===== src/rtl/req_responder_pkg.sv =====
// Shared definitions for the request responder: default sizes and the
// service state encoding.
package req_responder_pkg;

  localparam int DEF_NUM_CH = 4;
  localparam int DEF_CNT_W  = 3;
  localparam int DEF_LAT_W  = 4;

  typedef enum logic [1:0] {
    ST_IDLE = 2'd0,
    ST_BUSY = 2'd1,
    ST_ACK  = 2'd2,
    ST_HOLD = 2'd3
  } state_e;

endpackage


===== src/rtl/req_responder_if.sv =====
// Request/acknowledge bus between a requester (master) and the responder
// (slave).
//
// Handshake: in single-shot mode (is_ss=1) every cycle with req=1 is one
// request on channel req_sel, and the responder answers each one with a
// single-cycle ack tagged by ack_sel. In level mode (is_ss=0) req is a level:
// the responder raises ack after its busy latency and keeps it high until it
// samples req low, then drops ack on the following cycle (four-phase).
interface req_responder_if
  import req_responder_pkg::*;
#(
  parameter int NUM_CH = DEF_NUM_CH,
  parameter int LAT_W  = DEF_LAT_W
) ();
  localparam int SEL_W = $clog2(NUM_CH);

  logic              req;
  logic [SEL_W-1:0]  req_sel;
  logic              is_ss;
  logic [LAT_W-1:0]  latency;
  logic              ack;
  logic [SEL_W-1:0]  ack_sel;
  logic              busy;
  logic [NUM_CH-1:0] pending;
  logic              overflow;

  modport master (
    output req, req_sel, is_ss, latency,
    input  ack, ack_sel, busy, pending, overflow
  );

  modport slave (
    input  req, req_sel, is_ss, latency,
    output ack, ack_sel, busy, pending, overflow
  );
endinterface


===== src/rtl/req_responder_rr_picker.sv =====
// Combinational round-robin picker: returns the first set bit of mask_i
// searching upward from last_i+1 with wrap-around.
module rr_picker
  import req_responder_pkg::*;
#(
  parameter int NUM_CH = DEF_NUM_CH,
  parameter int SEL_W  = $clog2(NUM_CH)
) (
  input  logic [NUM_CH-1:0] mask_i,
  input  logic [SEL_W-1:0]  last_i,
  output logic              valid_o,
  output logic [SEL_W-1:0]  ch_o
);

  logic [SEL_W-1:0] idx;

  // Walk the channels after last_i in order; the first pending one wins.
  always_comb begin
    valid_o = 1'b0;
    ch_o    = '0;
    idx     = '0;
    for (int k = 1; k <= NUM_CH; k++) begin
      idx = SEL_W'((int'(last_i) + k) % NUM_CH);
      if (!valid_o && mask_i[idx]) begin
        valid_o = 1'b1;
        ch_o    = idx;
      end
    end
  end

endmodule


===== src/rtl/req_responder.sv =====
// Request responder: counts single-shot request pulses per channel, services
// them round-robin one at a time with a programmable busy latency, and also
// supports a four-phase level handshake.
module req_responder
  import req_responder_pkg::*;
#(
  parameter int NUM_CH = DEF_NUM_CH,
  parameter int CNT_W  = DEF_CNT_W,
  parameter int LAT_W  = DEF_LAT_W
) (
  input  logic               clk,
  input  logic               rst_n,
  req_responder_if.slave     bus,
  output state_e             dbg_state_o
);

  localparam int              SEL_W   = $clog2(NUM_CH);
  localparam logic [CNT_W-1:0] CNT_MAX = '1;
  localparam logic [CNT_W-1:0] CNT_ONE = CNT_W'(1);
  localparam logic [LAT_W-1:0] LAT_ONE = LAT_W'(1);

  state_e             state_q, state_d;
  logic [CNT_W-1:0]   cnt_q [NUM_CH];
  logic [CNT_W-1:0]   cnt_d [NUM_CH];
  logic [SEL_W-1:0]   rr_last_q, rr_last_d;
  logic [LAT_W-1:0]   timer_q, timer_d;
  logic               mode_ss_q, mode_ss_d;
  logic               ack_q, ack_d;
  logic [SEL_W-1:0]   ack_sel_q, ack_sel_d;
  logic               ovf_q, ovf_d;

  logic [NUM_CH-1:0]  pend;
  logic               pick_valid;
  logic [SEL_W-1:0]   pick_ch;
  logic               grant_ss;

  // A channel is pending whenever its pulse counter is nonzero.
  always_comb begin
    pend = '0;
    for (int i = 0; i < NUM_CH; i++) begin
      pend[i] = (cnt_q[i] != '0);
    end
  end

  rr_picker #(
    .NUM_CH (NUM_CH),
    .SEL_W  (SEL_W)
  ) u_picker (
    .mask_i  (pend),
    .last_i  (rr_last_q),
    .valid_o (pick_valid),
    .ch_o    (pick_ch)
  );

  // Service FSM next state: grant in IDLE, count down latency, then ack.
  always_comb begin
    state_d   = state_q;
    timer_d   = timer_q;
    mode_ss_d = mode_ss_q;
    ack_sel_d = ack_sel_q;
    rr_last_d = rr_last_q;
    grant_ss  = 1'b0;
    case (state_q)
      ST_IDLE: begin
        if (bus.is_ss) begin
          if (pick_valid) begin
            grant_ss  = 1'b1;
            ack_sel_d = pick_ch;
            rr_last_d = pick_ch;
            timer_d   = bus.latency;
            mode_ss_d = 1'b1;
            state_d   = ST_BUSY;
          end
        end else if (bus.req) begin
          ack_sel_d = bus.req_sel;
          timer_d   = bus.latency;
          mode_ss_d = 1'b0;
          state_d   = ST_BUSY;
        end
      end
      ST_BUSY: begin
        if (timer_q != '0) begin
          timer_d = timer_q - LAT_ONE;
        end else begin
          state_d = mode_ss_q ? ST_ACK : ST_HOLD;
        end
      end
      ST_ACK: begin
        state_d = ST_IDLE;
      end
      ST_HOLD: begin
        if (!bus.req) begin
          state_d = ST_IDLE;
        end
      end
      default: begin
        state_d = ST_IDLE;
      end
    endcase
    // ack is registered so it lines up exactly with ACK/HOLD occupancy.
    ack_d = (state_d == ST_ACK) || (state_d == ST_HOLD);
  end

  // Pending counters: decrement on grant, then add the incoming pulse; the
  // saturation test uses the net value so a same-cycle grant makes room.
  always_comb begin
    ovf_d = ovf_q;
    for (int i = 0; i < NUM_CH; i++) begin
      cnt_d[i] = cnt_q[i];
      if (grant_ss && (pick_ch == SEL_W'(i))) begin
        cnt_d[i] = cnt_d[i] - CNT_ONE;
      end
      if (bus.is_ss && bus.req && (bus.req_sel == SEL_W'(i))) begin
        if (cnt_d[i] == CNT_MAX) begin
          ovf_d = 1'b1;
        end else begin
          cnt_d[i] = cnt_d[i] + CNT_ONE;
        end
      end
    end
  end

  // State and output registers; reset drops any transaction in flight.
  always_ff @(posedge clk) begin
    if (!rst_n) begin
      state_q   <= ST_IDLE;
      timer_q   <= '0;
      mode_ss_q <= 1'b0;
      ack_q     <= 1'b0;
      ack_sel_q <= '0;
      ovf_q     <= 1'b0;
      rr_last_q <= SEL_W'(NUM_CH - 1);
      for (int i = 0; i < NUM_CH; i++) begin
        cnt_q[i] <= '0;
      end
    end else begin
      state_q   <= state_d;
      timer_q   <= timer_d;
      mode_ss_q <= mode_ss_d;
      ack_q     <= ack_d;
      ack_sel_q <= ack_sel_d;
      ovf_q     <= ovf_d;
      rr_last_q <= rr_last_d;
      for (int i = 0; i < NUM_CH; i++) begin
        cnt_q[i] <= cnt_d[i];
      end
    end
  end

  assign bus.ack      = ack_q;
  assign bus.ack_sel  = ack_sel_q;
  assign bus.busy     = (state_q != ST_IDLE);
  assign bus.pending  = pend;
  assign bus.overflow = ovf_q;
  assign dbg_state_o  = state_q;

endmodule


===== src/flat_wrapper.sv =====
// flat-port wrapper written by rule: the top's interface ports become plain ports
module req_responder_flat import req_responder_pkg::*;
#(
  parameter int NUM_CH = DEF_NUM_CH,
  parameter int CNT_W  = DEF_CNT_W,
  parameter int LAT_W  = DEF_LAT_W
)
  (clk, rst_n, dbg_state_o, bus_req, bus_req_sel, bus_is_ss, bus_latency, bus_ack, bus_ack_sel, bus_busy, bus_pending, bus_overflow);
  req_responder_if #(.NUM_CH(NUM_CH), .LAT_W(LAT_W)) bus_i ();
  input  logic clk;
  input  logic rst_n;
  output state_e dbg_state_o;
  input wire logic [$bits(bus_i.req)-1:0] bus_req;
  input wire logic [$bits(bus_i.req_sel)-1:0] bus_req_sel;
  input wire logic [$bits(bus_i.is_ss)-1:0] bus_is_ss;
  input wire logic [$bits(bus_i.latency)-1:0] bus_latency;
  output wire logic [$bits(bus_i.ack)-1:0] bus_ack;
  output wire logic [$bits(bus_i.ack_sel)-1:0] bus_ack_sel;
  output wire logic [$bits(bus_i.busy)-1:0] bus_busy;
  output wire logic [$bits(bus_i.pending)-1:0] bus_pending;
  output wire logic [$bits(bus_i.overflow)-1:0] bus_overflow;
  assign bus_i.req = bus_req;
  assign bus_i.req_sel = bus_req_sel;
  assign bus_i.is_ss = bus_is_ss;
  assign bus_i.latency = bus_latency;
  assign bus_ack = bus_i.ack;
  assign bus_ack_sel = bus_i.ack_sel;
  assign bus_busy = bus_i.busy;
  assign bus_pending = bus_i.pending;
  assign bus_overflow = bus_i.overflow;
  req_responder #(.NUM_CH(NUM_CH), .CNT_W(CNT_W), .LAT_W(LAT_W)) u_core (.clk(clk), .rst_n(rst_n), .bus(bus_i), .dbg_state_o(dbg_state_o));
endmodule

===== config.mk =====
export PLATFORM = asap7
export DESIGN_NAME = req_responder_flat
export DESIGN_NICKNAME = d
export VERILOG_FILES = /design/src/rtl/req_responder_pkg.sv /design/src/rtl/req_responder_if.sv /design/src/rtl/req_responder_rr_picker.sv /design/src/rtl/req_responder.sv /design/src/flat_wrapper.sv
export SDC_FILE = /design/constraint.sdc
export NUM_CORES = 1
export LEC_CHECK = 0
export BUFFER_PORTS_ARGS = -buffer_cell BUFx3_ASAP7_75t_R
export CAP_MARGIN = 20
export CORE_UTILIZATION = 53
export CORNER = BC
export CTS_CLUSTER_DIAMETER = 10
export CTS_CLUSTER_SIZE = 12
export DETAILED_ROUTE_END_ITERATION = 8
export GPL_TIMING_DRIVEN = 0
export PLACE_DENSITY_LB_ADDON = 0.3
export SYNTH_ARGS = -nofsm -noshare
export SYNTH_HDL_FRONTEND = slang
export SYNTH_HIERARCHICAL = 1
export SYNTH_MINIMUM_KEEP_SIZE = 0
export SYNTH_SLANG_ARGS = --single-unit

===== constraint.sdc =====
# times in ps, capacitances in fF
create_clock -name clk -period 290 [get_ports clk]
set_clock_uncertainty 20 [all_clocks]
set_input_delay 14.5 -clock clk [delete_from_list [all_inputs] [get_ports clk]]
set_output_delay 14.5 -clock clk [all_outputs]
set_load 1 [all_outputs]

===== asap7_excerpts/config.mk =====
# From asap7/config.mk (excerpt)
# The design's config.mk overrides what is set with ?=.
export DONT_USE_CELLS          = *x1p*_ASAP7* *xp*_ASAP7*
export DONT_USE_CELLS          += SDF* ICG*
export MIN_ROUTING_LAYER       ?= M2
export MIN_CLK_ROUTING_LAYER   ?= M4
export MAX_ROUTING_LAYER       ?= M7

===== asap7_excerpts/tech.lef =====
# From asap7/lef/asap7_tech_1x_201209.lef (excerpt)
LAYER M1
  TYPE ROUTING ;
  DIRECTION VERTICAL ;
  PITCH 0.036 ;
  WIDTH 0.018 ;
END M1
LAYER M2
  TYPE ROUTING ;
  DIRECTION HORIZONTAL ;
  WIDTH 0.018 ;
  PITCH 0.045 0.036 ;
END M2
LAYER M3
  TYPE ROUTING ;
  DIRECTION VERTICAL ;
  PITCH 0.036 ;
  WIDTH 0.018 ;
END M3
LAYER M4
  TYPE ROUTING ;
  DIRECTION HORIZONTAL ;
  PITCH 0.048 ;
  WIDTH 0.024 ;
END M4
LAYER M5
  TYPE ROUTING ;
  DIRECTION VERTICAL ;
  PITCH 0.048 ;
  WIDTH 0.024 ;
END M5
LAYER M6
  TYPE ROUTING ;
  DIRECTION HORIZONTAL ;
  PITCH 0.064 ;
  WIDTH 0.032 ;
END M6
LAYER M7
  TYPE ROUTING ;
  DIRECTION VERTICAL ;
  PITCH 0.064 ;
  WIDTH 0.032 ;
  TYPE ROUTING ;
  DIRECTION VERTICAL ;
END M7
# From asap7/lef/asap7sc7p5t_28_R_1x_220121a.lef (excerpt)
SITE asap7sc7p5t
  CLASS CORE ;
  SIZE 0.054 BY 0.270 ;
END asap7sc7p5t

===== asap7_excerpts/setRC.tcl =====
# From asap7/setRC.tcl (excerpt)
# kohm/um and fF/um, for estimates until the routed wires are extracted.
set_layer_rc -layer M2 -resistance 4.62311E-02 -capacitance 1.84542E-01
set_layer_rc -layer M3 -resistance 3.63251E-02 -capacitance 1.53955E-01
set_layer_rc -layer M4 -resistance 2.03083E-02 -capacitance 1.89434E-01
set_layer_rc -layer M5 -resistance 1.93005E-02 -capacitance 1.71593E-01
set_layer_rc -layer M6 -resistance 1.18619E-02 -capacitance 1.76146E-01
set_layer_rc -layer M7 -resistance 1.25311E-02 -capacitance 1.47030E-01
set_wire_rc -signal -resistance 3.23151E-02 -capacitance 1.73323E-01
set_wire_rc -clock -resistance 5.13971E-02 -capacitance 1.44549E-01

===== asap7_excerpts/cells.lib =====
/* Parts of the Liberty data used for synthesis and timing (excerpt, values as in the source). It
   holds, for a selection of cell families, the type with the most instances after synthesis of run
   1. It also covers part of the worst setup path after synthesis of run 1. Some of that path's arcs
   have their delay table, in full. Of an arc's conditions, only those that set its delay on the
   path are kept. The other tables are samples, cut to their first index points. All files have the
   units and conditions of the first. Other cells, attributes and tables are omitted. */
/* asap7/lib/NLDM/asap7sc7p5t_AO_RVT_FF_nldm_211120.lib.gz */
library (asap7sc7p5t_AO_RVT_FF_nldm_211120) {
  delay_model : table_lookup;
  capacitive_load_unit (1,ff);
  leakage_power_unit : "1pW";
  time_unit : "1ps";
  voltage_unit : "1V";
  input_threshold_pct_fall : 50;
  input_threshold_pct_rise : 50;
  nom_temperature : 0;
  nom_voltage : 0.77;
  output_threshold_pct_fall : 50;
  output_threshold_pct_rise : 50;
  slew_lower_threshold_pct_fall : 10;
  slew_lower_threshold_pct_rise : 10;
  slew_upper_threshold_pct_fall : 90;
  slew_upper_threshold_pct_rise : 90;
  operating_conditions (PVT_0P77V_0C) {
    process : 1;
    temperature : 0;
    voltage : 0.77;
  }
  power_lut_template (power_template_7x7_x1) {
    variable_1 : input_transition_time;
    variable_2 : total_output_net_capacitance;
  }
  cell (AO21x1_ASAP7_75t_R) {
    area : 0.08748;
    leakage_power () {
      value : 82.0151;
    }
    pin (Y) {
      direction : output;
      function : "(A1 * A2) + (B)";
      internal_power () {
        related_pin : "B";
        when : "(!A1 * !A2)";
        rise_power (power_template_7x7_x1) {
          index_1 ("5, 10");
          index_2 ("0.72, 1.44, 2.88");
          values ( \
            "0.124563, 0.130423, 0.135505", \
            "0.118582, 0.123404, 0.128664" \
          );
        }
      }
    }
    pin (A1) {
      direction : input;
      capacitance : 0.620008;
      rise_capacitance : 0.620008;
      fall_capacitance : 0.611597;
    }
    pin (A2) {
      direction : input;
      capacitance : 0.634173;
      rise_capacitance : 0.634173;
      fall_capacitance : 0.634001;
    }
    pin (B) {
      direction : input;
      capacitance : 0.634463;
      rise_capacitance : 0.626818;
      fall_capacitance : 0.634463;
    }
  }
}
/* asap7/lib/NLDM/asap7sc7p5t_INVBUF_RVT_FF_nldm_220122.lib.gz */
library (asap7sc7p5t_INVBUF_RVT_FF_nldm_211120) {
  lu_table_template (delay_template_7x7_x1) {
    variable_1 : input_net_transition;
    variable_2 : total_output_net_capacitance;
  }
  cell (INVx1_ASAP7_75t_R) {
    area : 0.04374;
    leakage_power () {
      value : 32.6162;
    }
    pin (Y) {
      direction : output;
      function : "!A";
      timing () {
        related_pin : "A";
        timing_sense : negative_unate;
        timing_type : combinational;
        cell_fall (delay_template_7x7_x1) {
          index_1 ("5, 10, 20, 40, 80, 160, 320");
          index_2 ("0.72, 1.44, 2.88, 5.76, 11.52, 23.04, 46.08");
          values ( \
            "4.69356, 6.37879, 9.72935, 16.3992, 29.7051, 56.2699, 109.458", \
            "5.91043, 7.93671, 11.3697, 17.9746, 31.2557, 57.8164, 110.967", \
            "7.4414, 10.1602, 14.3589, 21.2492, 34.4354, 61.0358, 114.182", \
            "9.35102, 13.0167, 18.6943, 27.2499, 40.9069, 67.4718, 120.526", \
            "11.6061, 16.525, 24.021, 35.6269, 53.035, 80.1167, 133.667", \
            "14.0438, 20.6049, 30.6629, 45.8437, 69.4384, 104.651, 159.314", \
            "15.9662, 24.7547, 38.2493, 58.9832, 90.5531, 137.12, 207.424" \
          );
        }
      }
    }
    pin (A) {
      direction : input;
      capacitance : 0.683716;
      rise_capacitance : 0.683678;
      fall_capacitance : 0.683716;
    }
  }
}
/* asap7/lib/NLDM/asap7sc7p5t_OA_RVT_FF_nldm_211120.lib.gz */
library (asap7sc7p5t_OA_RVT_FF_nldm_211120) {
  lu_table_template (delay_template_7x7_x1) {
    variable_1 : input_net_transition;
    variable_2 : total_output_net_capacitance;
  }
  cell (OA211x2_ASAP7_75t_R) {
    area : 0.11664;
    pin (Y) {
      direction : output;
      function : "(A1 * B * C) + (A2 * B * C)";
      timing () {
        related_pin : "B";
        timing_sense : positive_unate;
        timing_type : combinational;
        when : "(A1 * A2 * C)";
        cell_fall (delay_template_7x7_x1) {
          index_1 ("5, 10, 20, 40, 80, 160, 320");
          index_2 ("1.44, 2.88, 5.76, 11.52, 23.04, 46.08, 92.16");
          values ( \
            "25.5709, 28.4498, 33.0229, 40.6906, 54.6497, 81.6411, 135.344", \
            "27.1545, 30.0301, 34.6137, 42.2793, 56.2518, 83.2508, 136.919", \
            "30.2822, 33.1619, 37.7473, 45.4664, 59.4371, 86.4662, 140.152", \
            "37.2423, 40.0897, 44.6696, 52.339, 66.1468, 93.1346, 146.809", \
            "48.6831, 51.7503, 56.5542, 64.3494, 78.3568, 105.297, 158.872", \
            "65.2794, 68.6959, 73.9071, 82.1731, 96.3258, 123.216, 176.919", \
            "90.0987, 93.9446, 99.7867, 108.586, 123.282, 150.49, 204.032" \
          );
        }
      }
    }
    pin (A1) {
      direction : input;
      capacitance : 0.541166;
      rise_capacitance : 0.536639;
      fall_capacitance : 0.541166;
    }
    pin (A2) {
      direction : input;
      capacitance : 0.570419;
      rise_capacitance : 0.570067;
      fall_capacitance : 0.570419;
    }
    pin (B) {
      direction : input;
      capacitance : 0.437017;
      rise_capacitance : 0.437017;
      fall_capacitance : 0.430291;
    }
    pin (C) {
      direction : input;
      capacitance : 0.447261;
      rise_capacitance : 0.447261;
      fall_capacitance : 0.439142;
    }
  }
}
/* asap7/lib/NLDM/asap7sc7p5t_SIMPLE_RVT_FF_nldm_211120.lib.gz */
library (asap7sc7p5t_SIMPLE_RVT_FF_nldm_250407) {
  lu_table_template (delay_template_7x7) {
    variable_1 : input_net_transition;
    variable_2 : total_output_net_capacitance;
  }
  cell (AND2x2_ASAP7_75t_R) {
    area : 0.08748;
    cell_leakage_power : 91.3895;
    leakage_power () {
      value : 91.3895;
    }
    pin (Y) {
      direction : output;
      function : "(A * B)";
      timing () {
        related_pin : "B";
        timing_sense : positive_unate;
        timing_type : combinational;
        cell_rise (delay_template_7x7) {
          index_1 ("5, 10, 20, 40, 80, 160, 320");
          index_2 ("1.44, 2.88, 5.76, 11.52, 23.04, 46.08, 92.16");
          values ( \
            "14.5526, 17.064, 21.3821, 29.3052, 44.6323, 75.0805, 135.871", \
            "16.0074, 18.5079, 22.8394, 30.7643, 46.0984, 76.553, 137.348", \
            "18.674, 21.1732, 25.5252, 33.439, 48.7714, 79.2408, 140.036", \
            "22.2, 24.7497, 29.1523, 37.1895, 52.5519, 83.0027, 143.811", \
            "26.787, 29.3834, 33.8191, 41.8233, 57.2419, 87.7866, 148.593", \
            "32.2677, 35.0826, 39.6322, 47.6557, 62.9111, 93.4601, 154.605", \
            "38.3376, 41.5458, 46.4652, 54.6509, 69.957, 100.328, 161.188" \
          );
        }
      }
    }
    pin (A) {
      direction : input;
      capacitance : 0.565527;
      rise_capacitance : 0.565527;
      fall_capacitance : 0.554236;
    }
    pin (B) {
      direction : input;
      capacitance : 0.577011;
      rise_capacitance : 0.576139;
      fall_capacitance : 0.577011;
    }
  }
}
/* asap7/lib/NLDM/asap7sc7p5t_SEQ_RVT_FF_nldm_220123.lib */
library (asap7sc7p5t_SEQ_RVT_FF_nldm_220123) {
  power_lut_template (passive_power_template_7x1) {
    variable_1 : input_transition_time;
  }
  cell (DFFHQNx1_ASAP7_75t_R) {
    area : 0.2916;
    leakage_power () {
      value : 150.698;
    }
    pin (QN) {
      direction : output;
      function : "IQN";
    }
    pin (CLK) {
      direction : input;
      capacitance : 0.52201;
      rise_capacitance : 0.517449;
      fall_capacitance : 0.52201;
      internal_power () {
        when : "(!D * !QN)";
        fall_power (passive_power_template_7x1) {
          index_1 ("5, 10");
          values ( \
            "0.729938, 0.724046" \
          );
        }
      }
    }
    pin (D) {
      direction : input;
      capacitance : 0.62135;
      rise_capacitance : 0.62135;
      fall_capacitance : 0.619256;
    }
    ff (IQN,IQNN) {
      clocked_on : "CLK";
      next_state : "!D";
    }
  }
}

---- Yosys cells after proc, flatten, opt, wreduce, memory -nomap -nowiden ----
Memory sizes are Yosys's and may differ from the RTL's.
Cells that the tools add are included.
cells by class
  reductions and logical operators ........ 30
  equality and inequality tests ........... 19
  $lt $le $gt $ge ......................... 4
  add/subtract/negate cells ............... 13
  bitwise logic cells ..................... 4
  multiplexer cells ....................... 63
operators with widths
  kind                                                                           number
  3-bit 2-to-1 mux                                                               16
  1-bit 2-to-1 mux                                                               25
  2-bit 2-to-1 mux                                                               12
  2-bit == test (second input constant)                                          8
  4-bit 2-to-1 mux                                                               4
  3-bit by 1-bit adder with 3-bit output (second input constant)                 4
  3-bit == test (second input constant)                                          4
  1-bit logical AND                                                              12
  2-bit by 3-bit less-than comparator with 1-bit output (second input constant)  4
  3-bit nonzero test                                                             4
  3-bit by 1-bit subtractor with 3-bit output (second input constant)            4
  1-bit binary-select mux with 2-bit select                                      4
  2-bit case mux with 4 select lines                                             1
  4-bit case mux with 2 select lines                                             1
  2-bit by 1-bit == test with 1-bit output (second input constant)               3
  2-bit logical NOT                                                              3
  3-bit AND reduction                                                            2
  2-bit nonzero test                                                             3
  2-bit by 1-bit adder with 2-bit output (second input constant)                 2
  2-bit adder (second input constant)                                            2
  2-bit by 1-bit != test with 1-bit output (second input constant)               2
  1-bit bitwise OR                                                               4
  4-bit AND reduction                                                            1
  4-bit nonzero test                                                             1
  5 further kinds                                                                7
word-level totals
  input port bits ......................... 10
  output and inout bits ................... 11
  memories ................................ 1
  bits in registers ....................... 13
  RAM bits ................................ 12
  word-level logic and storage cells ...... 141
memory list
  name          words  width  rd ports  clocked after Yosys merged registers in  wr ports  line                 source
  u_core.cnt_q  4      3      4         0                                        4         req_responder.sv:23  logic [CNT_W-1:0] cnt_q [NUM_CH];

---- Logic depth before layout (Yosys ltp) ----
Gate-level depths: netlist of run 1.
An unclocked memory read counts as a cell.
  depth after elaboration ................. 28
  depth in mapped cells ................... 13
  gate-level depth less buffers ........... 11

---- Hierarchy ----
Netlist of run 1, hierarchy kept.
by module, submodules not included
  module         times used  cells an instance  seq. area each (um2)  area each (um2)
  req_responder  1           207                6.998                 24.903
  rr_picker      1           16                 0.000                 1.298

---- Worst setup path before layout of run 1 ----
OpenSTA, ideal clock, no wires.
  path kind ............................... register -> register
  start point ............................. memory u_core/cnt_q[3][0] (netlist bit)
  end point ............................... memory u_core/cnt_q[2][1] (netlist bit)
  buffers on the path ..................... 1
  data arrival time ....................... 274.0 ps
  cell stages (with the launch flop) ...... 13
  path slack .............................. -14.1 ps
  clock period less this slack ............ 304.1 ps
  setup time .............................. 10.1 ps
  required time ........................... 259.9 ps
  cell sequence ........................... DFFHQNx1 AND3x1 INVx1 INVx1 OR3x1 OA211x2 AOI21x1 AND2x2 AND3x1 BUFx6f NOR3x1 OR3x1 OA211x2
RTL lines
  what                line
  start: declaration  req_responder.sv:23

---- Use of the excerpt's cells after synthesis of run 1 ----
cells by type
  cell type         number  total area (um2)
  INVx1             32      1.400
  DFFHQNx1          24      6.998
  AO21x1            24      2.100
  AND2x2            15      1.312
  OA211x2           9       1.050
  other types (25)  119     13.341
  all cells         223     26.200

---- Cell delays on the worst setup path before layout of run 1 ----
OpenSTA, ideal clock, no wires.
start of the path
  path kind ............................... register -> register
  clock arrival at the launching flip-flop .. 0.0 ps
arc by arc
  cell type  pins     edges       slew at the input (ps)  output load (fF)  arc delay (ps)  output arrival (ps)
  DFFHQNx1   CLK->QN  rise->fall  0.0                     3.94              43.3            43.3
  AND3x1     B->Y     fall->fall  29.7                    1.34              18.7            62.0
  INVx1      A->Y     fall->rise  9.4                     4.02              15.4            77.4
  INVx1      A->Y     rise->fall  25.8                    1.85              12.3            89.7
  OR3x1      B->Y     fall->fall  15.1                    0.44              20.4            110.1
  OA211x2    C->Y     fall->fall  7.2                     1.24              27.4            137.5
  AOI21x1    B->Y     fall->rise  10.8                    2.37              13.6            151.1
  AND2x2     B->Y     rise->rise  20.3                    4.72              24.0            175.1
  AND3x1     B->Y     rise->rise  18.1                    1.33              21.4            196.6
  BUFx6f     A->Y     rise->rise  12.8                    6.80              15.7            212.2
  NOR3x1     B->Y     rise->fall  10.3                    2.78              15.0            227.3
  OR3x1      B->Y     fall->fall  23.4                    0.43              22.0            249.3
  OA211x2    B->Y     fall->fall  7.3                     0.62              24.7            274.0
at the end point
  data arrival time ....................... 274.0 ps
  required time ........................... 259.9 ps
  path slack .............................. -14.1 ps

==> results of run 1 <==
[synth_stat cells, drive strengths merged]
| library cell | instances | area (um^2) |
|---|---|---|
| OAI21 | 3 | 0.3499 |
| INV | 32 | 1.400 |
| BUF | 12 | 1.123 |
| OA22 | 1 | 0.1458 |
| NAND2 | 8 | 0.6998 |
| XOR2 | 1 | 0.1604 |
| AND5 | 1 | 0.1166 |
| NAND3 | 3 | 0.4811 |
| AOI21 | 17 | 1.983 |
| AO32 | 1 | 0.1166 |
| AND4 | 9 | 0.9477 |
| OR3 | 15 | 1.327 |
| NOR3 | 4 | 0.6415 |
| AOI211 | 2 | 0.3499 |
| XNOR2 | 6 | 0.9623 |
| AOI221 | 1 | 0.2041 |
| AO21 | 24 | 2.100 |
| OR4 | 4 | 0.4082 |
| DFFHQN | 24 | 6.998 |
| AND2 | 15 | 1.312 |
| OA21 | 10 | 1.021 |
| OA211 | 9 | 1.050 |
| AND3 | 17 | 1.720 |
| OR5 | 3 | 0.3499 |
| AO31 | 1 | 0.2333 |
[path summary, 6_finish.rpt]
path	startpoint	slack, ps	end
max	u_core/cnt_q[3][2]	5	u_core/cnt_q[2][1]
min	bus_req	2	u_core/mode_ss_q
max reg2reg	u_core/cnt_q[3][2]	5	u_core/cnt_q[2][1]
min reg2reg	u_core/rr_last_q[0]	26	u_core/rr_last_q[0]
[power breakdown]
group	total, mW	leakage [nW]	internal, mW	switching [mW]
Sequential	0.230	3.94	0.199	0.0310
Clock	0.0631	0.217	0.0225	0.0406
Combinational	0.554	18.6	0.289	0.265
[sequential cells by signal, summed over array words and instances (netlist names)]
name and flops:
u_core/mode_ss_q 1, u_core/dbg_state_o 2, u_core/rr_last_q 2, u_core/timer_q 4
u_core/bus.overflow 1, u_core/cnt_q 12, u_core/bus.ack_sel 2
[layout make-up]
type / instances / area (um^2)
Buffer: 12 / 1.196
Clock buffer: 4 / 0.3353
Fill cell: 280 / 14.62
Inverter: 32 / 1.502
Multi-Input combinational cell: 155 / 17.18
Sequential cell: 24 / 7.028
Tap cell: 50 / 1.458
Timing Repair Buffer: 44 / 3.703
[cell families after synthesis]
logic type / share of synthesized area
AND/OR/NAND/NOR: 0.3055
XOR/XNOR: 0.04285
AO/OA/AOI/OAI: 0.2883
buffers and inverters: 0.09627
flip-flops: 0.2671
[layer usage]
metal,vias up,GRT usage
M7,-,0
M1,882,-
M5,0,0.01963
M6,0,0
M3,90,0.1597
M2,1160,0.1816
M4,14,0.01406
[worst max-delay path, delay by kind of cell (launching register included)]
family	cells	cell delay (ps)
AO/OA/AOI/OAI	3	70
buffers and inverters	3	31
flip-flops	1	44
AND/OR/NAND/NOR	6	118
[metrics by stage]
stage / total power [mW] / instances / hold WS, ps / TNS, ps / area, um^2
global placement: 0.7535 / 293 / 10.86 / -68.86 / 29.77
floorplan: 0.6826 / 223 / -5.954 / -1.106 / 26.56
global route: 0.8732 / 321 / 2.520 / -3.214 / 32.40
CTS: 0.8316 / 316 / 1.140 / 0 / 31.73
detailed placement: 0.7573 / 293 / 10.86 / -71.95 / 29.77
finish: 0.8465 / 321 / 2.114 / 0 / 32.40
[what timing repair did]
item | 4_1_cts | 5_1_grt
setup buffers | 5 | 5
pin swaps | 1 | 7
endpoints found under the setup margin | 9 | 7
hold buffers | 14 | 0
gates resized for setup | 4 | 6
endpoints found under the hold margin | 22 | 0
==> impl_metrics.tcl, run 1 <==
set metrics [dict create \
    grt_overflow 0 \
    rows 25 \
    worst_pin_slew_ps 91.59 \
    crit_type "reg2reg" \
    drive_above_1_share 0.4391 \
    period_needed_ps 285.4 \
    vdd_ir_drop_max_v 0.005436 \
    route.detailed.drc 0 \
    core_area_um2 47.02 \
    grt_pass1_wl_um 827 \
    die_w_um 9.030 \
    dp.final_hpwl_um 353.8 \
    path_cells "AND3x4 > INVx4 > INVx2 > OR3x1 > OA211x2 > AOI21x1 > AND2x4 > AND3x1 > BUFx6f > NOR3x2 > OR3x1 > OA211x2" \
    nets 282 \
    m2Wirelength_um 185 \
    fin_ws_ps 4.630 \
    final_util 0.6890 \
    hold_viol_final 0 \
    die_area_um2 81.54 \
    avgSynthCellArea_um2 0.1175 \
    crit_required_ps 308 \
    yosys_register_bits 24 \
    htree_levels 1 \
    slowest_delay_ps 44 \
    m3_length_um 258 \
    cts-buffers-inserted 3 \
    reg2reg_depth 12 \
    hold_class "in2reg" \
    grt_max_degree 14 \
    final_cell_mix "BUFx3, INVx1, BUFx2, AO21x1, DFFHQNx1" \
    ant_nets 0 \
    track_usage 0.07779 \
    syn-cell-area_um2 26.20 \
    ys_seq_area_frac 0.2671 \
    timing.final.crit_share 0.9840 \
    start_kind "register" \
    clk_pin_slew_ps 33 \
    cp_max_fo 8 \
    clock-sinks 24 \
    drt_iter0_drc 28 \
    wl_m4_um 33 \
    arrival_ps 303 \
    wl_um 488 \
    wire_per_inst_um 1.520 \
    final_max_slew_viol_count 0 \
    portBuffers 20 \
    highest_layer "M5" \
    clk_latency_ps 37 \
    critical_path.slowest_cell "DFFHQNx1" \
    n_antenna_cell 0 \
    maxCapViolations 0 \
    yosys_warnings 34 \
    cts.path.max_buffers 2 \
    die_h_um 9.030 \
    netlist_instances 223 \
    final_common_cell "BUFx3" \
    power_density_mw_per_mm2 26130 \
    synthesis.nets 233 \
    cts_tree "done" \
    worstHoldPathCells 5 \
    vias_per_cell 6.685 \
    area_growth_pct 23.65 \
    start_util 0.5572 \
    max_freq_ghz 3.504 \
    gp_congestion 0.5341 \
    slew_headroom 0.7138 \
    cts_root_buf "BUFx2" \
    place_ws_ps -14.94 \
    io_pins 21 \
    setup_violations 0 \
    first_pass_iters 2 \
    leakage_nw 22.73 \
    dr_total_vias 2146 \
    status "finished clean" \
    grt_pass1_vias 1952 \
    synth.distinct_cells 30 \
    end_kind "register" \
]
No activity file was read; power rests on OpenSTA's default activity.
==> run 2, diff against run 1 <==
--- a/config.mk
+++ b/config.mk
@@ -5,13 +5,13 @@
 export SDC_FILE = /design/constraint.sdc
 export NUM_CORES = 1
 export LEC_CHECK = 0
-export BUFFER_PORTS_ARGS = -buffer_cell BUFx3_ASAP7_75t_R
 export CAP_MARGIN = 20
-export CORE_UTILIZATION = 53
+export CORE_UTILIZATION = 57
 export CORNER = BC
 export CTS_CLUSTER_DIAMETER = 10
 export CTS_CLUSTER_SIZE = 12
 export DETAILED_ROUTE_END_ITERATION = 8
+export DONT_BUFFER_PORTS = 1
 export GPL_TIMING_DRIVEN = 0
 export PLACE_DENSITY_LB_ADDON = 0.3
 export SYNTH_ARGS = -nofsm -noshare
==> impl_metrics.tcl, run 2 (synthesized netlist as in run 1, its figures left out) <==
set metrics [dict create \
    maxCapViolations 0 \
    timing.final.crit_share 0.9841 \
    clock-sinks 24 \
    wl_um 494 \
    place_inst 271 \
    start_kind "register" \
    cp_max_fo 6 \
    route.detailed.drc 0 \
    hold_class "in2reg" \
    crit_buf_inv 1 \
    power_density_mw_per_mm2 24560 \
    m2Wirelength_um 196 \
    reg_top3 "u_core/cnt_q (12), u_core/timer_q (4)" \
    portBuffers 0 \
    n_antenna_cell 0 \
    grt_pass1_wl_um 821 \
    cts-buffers-inserted 3 \
    hold_slack_ps 0.09673 \
    grt_pass1_vias 1940 \
    clk_latency_ps 39 \
    stdcell_count 313 \
    final_max_slew_viol_count 0 \
    cp_top_family "simple AND/OR/NAND/NOR gates" \
    largest_reg_flops 12 \
    core_area_um2 43.74 \
    drt_iter0_drc 10 \
    io_pins 21 \
    htree_levels 1 \
    track_usage 0.08072 \
    grt_max_degree 15 \
    final_cell_mix "BUFx2, INVx1, AO21x1" \
    cts_root_buf "BUFx2" \
    critical_path.slowest_cell "DFFHQNx2" \
    m3_length_um 249 \
    slew_headroom 0.7108 \
    multiInputGateArea_um2 17.38 \
    area_growth_pct 21.26 \
    wire_per_inst_um 1.578 \
    crit_required_ps 296 \
    nets 276 \
    seq_area_um2 7.042 \
    cts_tree "done" \
    grt.m2_usage 0.1828 \
    status "finished clean" \
    max_freq_ghz 3.504 \
    drive_above_1_share 0.4377 \
    rows 24 \
    grtUsagem3 0.1665 \
    arrival_ps 291 \
    fin_ws_ps 4.602 \
    setup_violations 0 \
    regMostFlops "u_core/cnt_q" \
    die_area_um2 77.07 \
    period_needed_ps 285.4 \
    die_w_um 8.779 \
    crit_type "reg2reg" \
    gp_congestion 0.5076 \
    rrSetupSlack_ps 5 \
    start_util 0.5990 \
    gr-usage-m4 0.01019 \
    fillers 239 \
    grt_overflow 0 \
    place_ws_ps -15.29 \
    worst_pin_slew_ps 92.55 \
    dp.final_hpwl_um 349.4 \
    vdd_ir_drop_max_v 0.005078 \
    cts.path.max_buffers 2 \
    dr_total_vias 2103 \
    ant_nets 0 \
    final_common_cell "BUFx2" \
    wl_m4_um 31 \
    setup_tns_ps 0 \
    end_kind "register" \
    crit_path_frequent_cell "AND3x4" \
    first_pass_iters 2 \
    hold_viol_final 0 \
    path_cells "AND3x4 > INVx4 > AND2x2 > AO21x1 > AO32x1 > AO21x2 > AND4x2 > AND3x4 > XOR2x2 > XNOR2x2 > AOI21x1" \
    clk_pin_slew_ps 34 \
    slowest_delay_ps 48 \
    busiest_layer "M2" \
    die_h_um 8.779 \
    vias_per_cell 6.719 \
    leakage_nw 21.93 \
]
-- run 2: changes by cell type in the layout (fill, tap and decap cells not counted) --
cell	before	now
BUFx6f	5	4
INVx2	4	2
INVx3	0	3
NAND3x1	3	1
DFFHQNx2	2	3
NAND3x2	0	2
BUFx3	31	13
BUFx4f	1	0
AND2x4	2	1
BUFx2	23	36
DFFHQNx1	22	21
AND2x2	13	14
-- run 2: what timing repair did --
action / CTS / global route
endpoints found under the hold margin: 24 / 0
setup buffers: 9 / 3
hold buffers: 27 / 0
gates cloned: 0 / 0
pin swaps: 2 / 7
setup endpoints to repair: 10 / 6
gates resized for setup: 8 / 6
-- run 2: metal layers --
metal,up-vias,share of wire
M2,1136,0.40
M3,81,0.50
M4,18,0.063
M5,0,0.034
M1,868,-
M6,0,0
M7,-,0
-- run 2: metrics by stage --
stage | util | power [mW] | instance area [um^2]
global route | 0.7263 | 0.8048 | 31.77
floorplan | - | 0.6826 | 26.56
global placement | 0.6393 | 0.7152 | 27.96
CTS | 0.7163 | 0.8164 | 31.33
finish | 0.7263 | 0.7802 | 31.77
detailed placement | 0.6393 | 0.7178 | 27.96
-- run 2: path summary, 6_finish.rpt --
kind / from / endpoint / cells past startpoint
worst max register to register: u_core/cnt_q[3][0] / u_core/cnt_q[1][0] / 11
worst max-delay path: u_core/cnt_q[3][0] / u_core/cnt_q[1][0] / 11
worst min-delay path: bus_is_ss / u_core/cnt_q[3][0] / 5
worst min register to register: u_core/rr_last_q[0] / u_core/rr_last_q[0] / 2
-- run 2: power by group --
group	internal (mW)	leakage, nW	switching, mW
Sequential	0.191	3.99	0.0286
Combinational	0.260	17.8	0.242
Clock	0.0163	0.179	0.0427
Total	0.467	21.9	0.313
-- run 2: cell type report --
class,count,area share
repair buffers,39,0.09683
clock buffers,3,0.006884
inverters,32,0.04819
well taps,48,0.04406
clock inverters,1,0.002295
plain buffers,11,0.03304
multi-input cells,155,0.5470
flip-flops and latches,24,0.2217
-- run 2: tightest hold or removal path, cell delays in order --
cell and delay, ps:
AND2x4 11, BUFx3 13, AND3x1 15, OAI21x1 11, AOI21x1 8
==> run 3, diff against run 2 <==
--- a/config.mk
+++ b/config.mk
@@ -13,7 +13,7 @@
 export DETAILED_ROUTE_END_ITERATION = 8
 export DONT_BUFFER_PORTS = 1
 export GPL_TIMING_DRIVEN = 0
-export PLACE_DENSITY_LB_ADDON = 0.3
+export PLACE_DENSITY = 0.89
 export SYNTH_ARGS = -nofsm -noshare
 export SYNTH_HDL_FRONTEND = slang
 export SYNTH_HIERARCHICAL = 1
==> impl_metrics.tcl, run 3 (synthesized netlist as in run 1, its figures left out) <==
set metrics [dict create \
    status "complete, but fails checks" \
    violations "setup timing" \
    area_growth_pct 24.71 \
    end_kind "register" \
    die_w_um 8.779 \
    hold_slack_ps 2.435 \
    rrSetupSlack_ps -3 \
    route.detailed.drc 0 \
    clk_pin_slew_ps 33 \
    cts.path.max_buffers 2 \
    rows 24 \
    clock-sinks 24 \
    fillers 191 \
    max_freq_ghz 3.408 \
    fin_ws_ps -3.432 \
    core_area_um2 43.74 \
    die_h_um 8.779 \
    portBuffers 0 \
    drt_iter0_drc 30 \
    vdd_ir_drop_max_v 0.005399 \
    design_power_total_mw 0.7942 \
    cp-endpoint "u_core/cnt_q[1][0]" \
    crit_type "reg2reg" \
    r2r-start "u_core/cnt_q[3][2]" \
    n_antenna_cell 0 \
    period_needed_ps 293.4 \
    drive_above_1_share 0.4621 \
    leakage_nw 23.23 \
    grt_max_degree 15 \
    m2Wirelength_um 199 \
    reg2reg_depth 11 \
    gp_congestion 0.4934 \
    clk_latency_ps 38 \
    dr_total_vias 2198 \
    maxCapViolations 0 \
    pwr-share-clk 0.075 \
    setup_violations 2 \
    timing.final.crit_share 1.012 \
    worstHoldPathCells 5 \
    first_pass_iters 2 \
    final_common_cell "BUFx2" \
    htree_levels 1 \
    start_util 0.5990 \
    crit_start "u_core/cnt_q[3][2]" \
    m3_length_um 277 \
    grt_pass1_wl_um 843 \
    cp_max_fo 6 \
    io_pins 21 \
    p_comb_frac 0.651 \
    dp.final_hpwl_um 355.4 \
    ant_nets 0 \
    die_area_um2 77.07 \
    crit_required_ps 297 \
    regMostFlops "u_core/cnt_q" \
    seqPwrFrac 0.274 \
    grt_overflow 0 \
    highest_layer "M5" \
    rsz0062_at_grt "true" \
    switchingPower_mw 0.3191 \
    worst_pin_slew_ps 47.14 \
    final_max_slew_viol_count 0 \
    slew_headroom 0.8527 \
    reg2reg_to "u_core/cnt_q[1][0]" \
    nets 288 \
    swShare 0.4018 \
    internal-power_mw 0.4750 \
    wl_m4_um 46 \
    start_kind "register" \
    vias_per_cell 6.763 \
    hold_viol_final 0 \
    track_usage 0.08322 \
    wl_um 538 \
    cts_tree "done" \
    reg_top3 "u_core/cnt_q (12), u_core/timer_q (4)" \
    power_density_mw_per_mm2 24310 \
    largest_reg_flops 12 \
    wire_per_inst_um 1.655 \
    final_cell_mix "BUFx2, INVx1, AO21x1" \
    arrival_ps 301 \
    grt_pass1_vias 1946 \
    hold_class "in2reg" \
    cts-buffers-inserted 3 \
    cts_root_buf "BUFx2" \
]
-- run 3: cell types whose count changed in the layout (fill, tap and decap cells not counted), sizes merged --
cell,delta
BUF,+12
-- run 3: through the flow --
stage	setup WS (ps)	TNS [ps]	cell area (um^2)	std cells	utilization
3_5_place_dp	-15.76	-73.39	27.96	271	0.6393
3_3_place_gp	-15.02	-62.27	27.96	271	0.6393
5_1_grt	-8.993	-29.96	32.67	325	0.7470
6_report	-3.432	-3.983	32.67	325	0.7470
2_1_floorplan	-1.106	-1.106	26.56	223	-
4_1_cts	0.2646	0	31.71	319	0.7250
-- run 3: worst min-delay path by stage --
stage	startpoint	endpoint	slack, ps
3_3_place_gp	rst_n	u_core/cnt_q[3][1]	-5
3_5_place_dp	rst_n	u_core/cnt_q[3][1]	-4
5_1_grt	bus_req_sel[0]	u_core/bus.ack_sel[0]	3
4_1_cts	bus_latency[0]	u_core/timer_q[0]	0.1
6_report	bus_latency[0]	u_core/timer_q[0]	2
2_1_floorplan	rst_n	u_core/cnt_q[3][1]	-6
-- run 3: power groups by stage --
stage | Sequential (mW) | Combinational, mW | Clock [mW]
finish | 0.218 | 0.517 | 0.0597
detailed placement | 0.236 | 0.483 | 0
global placement | 0.235 | 0.478 | 0
CTS | 0.229 | 0.533 | 0.0598
global route | 0.220 | 0.535 | 0.0629
floorplan | 0.232 | 0.451 | 0
-- run 3: worst max-delay path, cell delays in order, from the launching register on --
cell      delay [ps]
DFFHQNx1          46
AND3x4            27
INVx4              8
AND2x2            15
AO21x1            11
AO32x1            19
AO21x2            17
AND4x2            34
AND3x4            24
XOR2x2            25
XNOR2x2           25
AOI21x1            8
-- run 3: cell type report --
class,instances,area (um^2),area share
sequential,24,7.042,0.2155
timing repair buffer,50,3.995,0.1223
clock inverter,1,0.07290,0.002231
buffer,12,1.196,0.03659
clock buffer,3,0.2187,0.006693
multi-input combinational,155,17.25,0.5279
tap,48,1.400,0.04284
inverter,32,1.502,0.04596
-- run 3: layer usage --
| metal | vias up | GRT usage |
|---|---|---|
| M2 | 1185 | 0.1838 |
| M6 | 0 | 0 |
| M3 | 103 | 0.1723 |
| M5 | 0 | 0.02245 |
| M7 | - | 0 |
| M1 | 894 | - |
| M4 | 16 | 0.02252 |
-- run 3: what timing repair did --
action                                  CTS  global route
endpoints found under the setup margin   10            11
setup buffers                            10             5
pin swaps                                 3             7
gates resized for setup                   4            10
hold buffers                             34             1
hold endpoints to repair                 24             2
cloned                                    0             0
